## src/rtl/e203_exu_oitf_trk.sv

```systemverilog
// Outstanding instruction track FIFO: records long-pipe instructions at dispatch,
// presents the oldest entry for writeback and flags rd hazards against dispatch.
module e203_exu_oitf_trk #(
    parameter int OITF_DEPTH = 2,
    parameter int PTR_W      = 1
) (
    input  logic             clk,
    input  logic             rst_n,
    input  logic             dis_ena,
    output logic             dis_ready,
    output logic [PTR_W-1:0] dis_ptr,
    input  logic             ret_ena,
    output logic [PTR_W-1:0] ret_ptr,
    output logic [4:0]       ret_rdidx,
    output logic             ret_rdwen,
    output logic             ret_rdfpu,
    output logic [31:0]      ret_pc,
    output logic             oitf_empty,
    input  logic             disp_i_rs1en,
    input  logic             disp_i_rs2en,
    input  logic             disp_i_rs3en,
    input  logic             disp_i_rdwen,
    input  logic             disp_i_rs1fpu,
    input  logic             disp_i_rs2fpu,
    input  logic             disp_i_rs3fpu,
    input  logic             disp_i_rdfpu,
    input  logic [4:0]       disp_i_rs1idx,
    input  logic [4:0]       disp_i_rs2idx,
    input  logic [4:0]       disp_i_rs3idx,
    input  logic [4:0]       disp_i_rdidx,
    input  logic [31:0]      disp_i_pc,
    output logic             oitfrd_match_disprs1,
    output logic             oitfrd_match_disprs2,
    output logic             oitfrd_match_disprs3,
    output logic             oitfrd_match_disprd
);

    localparam logic [PTR_W-1:0] PTR_LAST = PTR_W'(OITF_DEPTH - 1);
    localparam logic [PTR_W-1:0] PTR_ONE  = PTR_W'(1);

    logic [PTR_W-1:0]      wptr_r, rptr_r, wptr_nxt_s, rptr_nxt_s;
    logic                  wflg_r, rflg_r, wflg_nxt_s, rflg_nxt_s;
    logic [OITF_DEPTH-1:0] vld_r, rdwen_r, rdfpu_r, live_s;
    logic [4:0]            rdidx_r [OITF_DEPTH];
    logic [31:0]           pc_r    [OITF_DEPTH];
    logic                  empty_s, full_s, push_s, pop_s;
    logic [OITF_DEPTH-1:0] rs1_hit_s, rs2_hit_s, rs3_hit_s, rd_hit_s;

    // Gating relies only on registered pointer state, so enables never reach outputs.
    assign empty_s = (wptr_r == rptr_r) & (wflg_r == rflg_r);
    assign full_s  = (wptr_r == rptr_r) & (wflg_r != rflg_r);
    assign push_s  = dis_ena & ~full_s;
    assign pop_s   = ret_ena & ~empty_s;

    // Next pointer values with wrap-flag toggle on rollover.
    always_comb begin
        wptr_nxt_s = wptr_r;
        wflg_nxt_s = wflg_r;
        rptr_nxt_s = rptr_r;
        rflg_nxt_s = rflg_r;
        if (push_s) begin
            if (wptr_r == PTR_LAST) begin
                wptr_nxt_s = '0;
                wflg_nxt_s = ~wflg_r;
            end else begin
                wptr_nxt_s = wptr_r + PTR_ONE;
            end
        end else begin
            wptr_nxt_s = wptr_r;
        end
        if (pop_s) begin
            if (rptr_r == PTR_LAST) begin
                rptr_nxt_s = '0;
                rflg_nxt_s = ~rflg_r;
            end else begin
                rptr_nxt_s = rptr_r + PTR_ONE;
            end
        end else begin
            rptr_nxt_s = rptr_r;
        end
    end

    // Pointer and wrap-flag registers.
    always_ff @(posedge clk or negedge rst_n) begin
        if (!rst_n) begin
            wptr_r <= '0;
            rptr_r <= '0;
            wflg_r <= 1'b0;
            rflg_r <= 1'b0;
        end else begin
            wptr_r <= wptr_nxt_s;
            rptr_r <= rptr_nxt_s;
            wflg_r <= wflg_nxt_s;
            rflg_r <= rflg_nxt_s;
        end
    end

    // Entry storage; push and pop never target the same slot in one cycle.
    always_ff @(posedge clk or negedge rst_n) begin
        if (!rst_n) begin
            vld_r   <= '0;
            rdwen_r <= '0;
            rdfpu_r <= '0;
            for (int i = 0; i < OITF_DEPTH; i++) begin
                rdidx_r[i] <= 5'd0;
                pc_r[i]    <= 32'd0;
            end
        end else begin
            if (pop_s) begin
                vld_r[rptr_r] <= 1'b0;
            end
            if (push_s) begin
                vld_r[wptr_r]   <= 1'b1;
                rdwen_r[wptr_r] <= disp_i_rdwen;
                rdfpu_r[wptr_r] <= disp_i_rdfpu;
                rdidx_r[wptr_r] <= disp_i_rdidx;
                pc_r[wptr_r]    <= disp_i_pc;
            end
        end
    end

    assign live_s = vld_r & rdwen_r;

    // Per-entry hazard comparison against each dispatched operand.
    always_comb begin
        rs1_hit_s = '0;
        rs2_hit_s = '0;
        rs3_hit_s = '0;
        rd_hit_s  = '0;
        for (int i = 0; i < OITF_DEPTH; i++) begin
            rs1_hit_s[i] = live_s[i] & (rdidx_r[i] == disp_i_rs1idx) & (rdfpu_r[i] == disp_i_rs1fpu);
            rs2_hit_s[i] = live_s[i] & (rdidx_r[i] == disp_i_rs2idx) & (rdfpu_r[i] == disp_i_rs2fpu);
            rs3_hit_s[i] = live_s[i] & (rdidx_r[i] == disp_i_rs3idx) & (rdfpu_r[i] == disp_i_rs3fpu);
            rd_hit_s[i]  = live_s[i] & (rdidx_r[i] == disp_i_rdidx)  & (rdfpu_r[i] == disp_i_rdfpu);
        end
    end

    assign oitfrd_match_disprs1 = disp_i_rs1en & (|rs1_hit_s);
    assign oitfrd_match_disprs2 = disp_i_rs2en & (|rs2_hit_s);
    assign oitfrd_match_disprs3 = disp_i_rs3en & (|rs3_hit_s);
    assign oitfrd_match_disprd  = disp_i_rdwen & (|rd_hit_s);

    assign dis_ready  = ~full_s;
    assign oitf_empty = empty_s;
    assign dis_ptr    = wptr_r;
    assign ret_ptr    = rptr_r;
    assign ret_rdidx  = rdidx_r[rptr_r];
    assign ret_rdwen  = rdwen_r[rptr_r];
    assign ret_rdfpu  = rdfpu_r[rptr_r];
    assign ret_pc     = pc_r[rptr_r];

endmodule

```

## config.mk

```make
export PLATFORM = asap7
export DESIGN_NAME = e203_exu_oitf_trk
export DESIGN_NICKNAME = d
export VERILOG_FILES = /design/src/rtl/e203_exu_oitf_trk.sv
export SDC_FILE = /design/constraint.sdc
export NUM_CORES = 1
export LEC_CHECK = 0
export ABC_CLOCK_PERIOD_IN_PS = 410
export BUFFER_PORTS_ARGS = -buffer_cell BUFx4_ASAP7_75t_R
export CAP_MARGIN = 20
export CORE_ASPECT_RATIO = 1.25
export CORE_MARGIN = 2
export CORE_UTILIZATION = 48
export CORNER = BC
export CTS_CLUSTER_DIAMETER = 8
export DETAILED_ROUTE_END_ITERATION = 7
export HOLD_SLACK_MARGIN = 2.0
export PLACE_DENSITY = 0.83
export SYNTH_ARGS = -nofsm -noshare
export SYNTH_HDL_FRONTEND = slang
export SYNTH_SLANG_ARGS = --single-unit
```

## constraint.sdc

```tcl
# times in ps, capacitances in fF
create_clock -name clk -period 410 [get_ports clk]
set_clock_uncertainty 10 [all_clocks]
set_input_delay 20.5 -clock clk [delete_from_list [all_inputs] [get_ports clk]]
set_output_delay 20.5 -clock clk [all_outputs]
set_load 2 [all_outputs]
```

==> results.py <==
metrics = {
    "grt": {
        "globalRoutem2Util_pct": 15.8,
        "grt.total_usage_pct": 7.24,
        "grt_pass1_wl_mm": 2.46,
        "grt-busiest-layer": "M2",
        "grt_pass1_vias": 4845,
        "grt_use_m4_pct": 2.46,
        "grt_max_degree": 74,
        "m3_usage_pct": 14.7,
        "overflow": 0,
    },
    "finish": {
        "multi_input_area_sq_um": 34.6,
        "layout.cells.non_filler": 807,
        "antennaDiodeCount": 0,
        "fin_util_pct": 65.4,
        "nets": 768,
        "area_growth_pct": 32.6,
        "regArea_sq_um": 31.8,
        "drive_gt1_share_pct": 51.2,
        "num-fill-cells": 716,
    },
    "placed_design": {
        "dpl_worst_slack_ps": 130,
        "gp_congestion": 0.533,
        "dpl.hpwl_mm": 1.09,
        "dp_cells": 706,
        "portBuffers": 110,
    },
    "timing": {
        "setup_viol": 0,
        "final-hold-violation-count": 0,
        "worstMarginPinSlew_ps": 163,
        "clock.fmax_ghz": 3.37,
        "rsz0062_at_grt": "false",
        "fin_setup_tns_ps": 0,
        "relSlewSlack_pct": 49.0,
        "min_period_ps": 297,
        "setup_ws_ps": 113,
        "maxSlewViolCount": 0,
        "fin_crit_sh_pct": 72.4,
    },
    "clock_network": {
        "cts_tree": "built",
        "postCtsHoldBufs": 84,
        "cts_resized": 0,
        "cts-root-buf": "BUFx4",
        "clk_pin_slew_worst_paths_ps": 20,
        "numCtsBuffers": 9,
        "clk_latency_ps": 47,
        "clock_sinks": 84,
        "cts.path.max_buffers": 2,
        "ctsHtreeMaxLevel": 3,
        "cts_setup_buffers": 0,
    },
    "synthesis": {
        "synth_compound_area_share_pct": 20.1,
        "yosys_warnings": 1,
        "synth_comb_area_leader": "compound AO/OA/AOI/OAI gates",
        "synth_top_area_cell": "DFFASRHQNx1",
        "synth.area.top_cells": "DFFASRHQNx1 (45%), XOR2x2 (11%), AOI21x1 (6.7%)",
        "avgSynthCellArea_sq_um": 0.156,
        "synth_cells": 450,
        "synth_common_cells": "DFFASRHQNx1 (84), XOR2x2 (46), OA21x2 (44), NAND2x1 (42), NOR2x1 (41)",
        "ys.flop_type": "DFFASRHQNx1",
        "synth_top_area_share_pct": 45.4,
        "yosysMostFrequentCell": "DFFASRHQNx1",
        "synth_xor_area_share_pct": 11.2,
        "synthSimpleGateAreaFrac_pct": 17.9,
        "ys_types": 25,
        "synthAdderAreaFrac_pct": 0,
        "ys_async_sr_fraction_pct": 100,
        "synth.ff_latch_count": 84,
        "yosysSeqAreaShare_pct": 45.4,
        "syn-cell-area_sq_um": 70.1,
    },
    "drt": {
        "drtAntennaViolNets": 0,
        "wl_per_cell_um": 1.91,
        "via_per_inst": 6.25,
        "drc": 0,
        "drtPass1Iterations": 4,
        "drt_wl_total_mm": 1.54,
        "drt_iter0_drc": 128,
        "via_count": 5042,
    },
    "critical_path": {
        "reg2reg_depth": 4,
        "crit_path_end_kind": "register",
        "required_ps": 434,
        "endpoint": "pc_r[41]$_DFFE_PN0P_",
        "crit_fanout": 48,
        "cpMaxStageDelayCell": "OA211x2",
        "r2r-end": "pc_r[41]$_DFFE_PN0P_",
        "critPathKind": "register to register",
        "reg2reg_slack_ps": 113,
        "path_cells": "INVx4 -> OA211x2 -> BUFx6f -> AO21x2",
        "critPathArrivalTime_ps": 321,
        "cp-startpoint": "ret_ptr$_DFFE_PN0P_",
        "rr_startpoint": "ret_ptr$_DFFE_PN0P_",
        "cp_slowest_stage_delay_ps": 72,
        "start_kind": "register",
    },
    "run_status": {
        "status": "finished clean",
    },
    "floorplan": {
        "start_util_pct": 49.3,
        "core_area_sq_um": 142,
        "rows": 49,
        "fp.dieH_um": 17.5,
        "die_x_um": 14.8,
        "io_pins": 111,
        "die_area_sq_um": 259,
    },
    "pwr": {
        "vdd_drop_max_uv": 8010,
        "power_density_nw_per_um2": 23400,
        "p_total_mw": 2.17,
        "leakagePower_nw": 50.8,
    },
    "run": {
        "maxCapViolCount": 0,
    },
    "hold_path": {
        "min_path_type": "primary input to asynchronous set/reset pin",
    },
}
[through the flow]
step                      cell area, sq um  hold WS, ps
after detailed placement              84.8         29.1
after CTS                             92.9         2.72
after global placement                84.8         28.7
final                                 92.9         2.07
after global routing                  92.9         2.29
after floorplan                       73.7        -6.40
[worst min path at each step]
stage	start	to	slack (ps)
after floorplan	rst_n	dis_ptr$_DFFE_PN0P_	-6
after global placement	vld_r[0]$_DFF_PN0_	vld_r[0]$_DFF_PN0_	29
after detailed placement	vld_r[0]$_DFF_PN0_	vld_r[0]$_DFF_PN0_	29
after CTS	ret_ena	vld_r[0]$_DFF_PN0_	3
after global routing	disp_i_pc[17]	pc_r[49]$_DFFE_PN0P_	2
final	rst_n	pc_r[29]$_DFFE_PN0P_	2
[cell families (layout without fill, tap and decap cells)]
logic type / Yosys count / in the layout
AND/OR/NAND/NOR: 141 / 141
AO/OA/AOI/OAI: 132 / 132
flip-flops: 84 / 84
XOR/XNOR: 49 / 49
buffers and inverters: 43 / 219
other: 1 / 84
[cells in the final DEF, fill, tap and decap left out, drive strengths merged, types with 2 or more instances in the layout]
master,count
NOR2,41
INV,6
AND3,2
AOI21,40
OAI21,2
XNOR2,3
XOR2,46
BUF,213
DFFASRHQN,84
OA22,2
AO21,39
NAND2,42
OA21,44
AOI22,2
AND2,40
AND4,16
AO211,2
TIEHI,84
[cell type report]
cell class | instances | area share [%]
multi-input combinational | 322 | 37.2
sequential | 84 | 34.3
timing repair buffer | 199 | 19.2
tie | 84 | 3.95
tap | 98 | 3.07
clock buffer | 14 | 1.95
inverter | 4 | 0.235
clock inverter | 2 | 0.173
[power breakdown]
group	leakage (nW)	internal, mW	total [mW]	switching [mW]
clock network	1.60	0.113	0.217	0.104
registers	10.0	0.543	0.718	0.175
logic	39.2	0.714	1.24	0.526
[metal layers]
layer  routed length (um)  share of wire (%)
M4                    139                9.0
M5                     67                4.3
M3                    772                 50
M2                    565                 37
M7                      0                  0
M6                      0                  0
[critical path: cells and delay by family (launching register included)]
| kind | cells | cell delay, ps |
|---|---|---|
| AO/OA/AOI/OAI | 2 | 99 |
| buffers and inverters | 2 | 85 |
| flip-flops | 1 | 52 |
[state kept, by name, indices dropped and copies added (netlist names)]
signal,cells
pc_r,64
ret_ptr,1
rdwen_r,2
dis_ptr,1
vld_r,2
rdfpu_r,2
rdidx_r,10
wflg_r,1
rflg_r,1
Note: power is estimated with default switching activity, not from simulation.
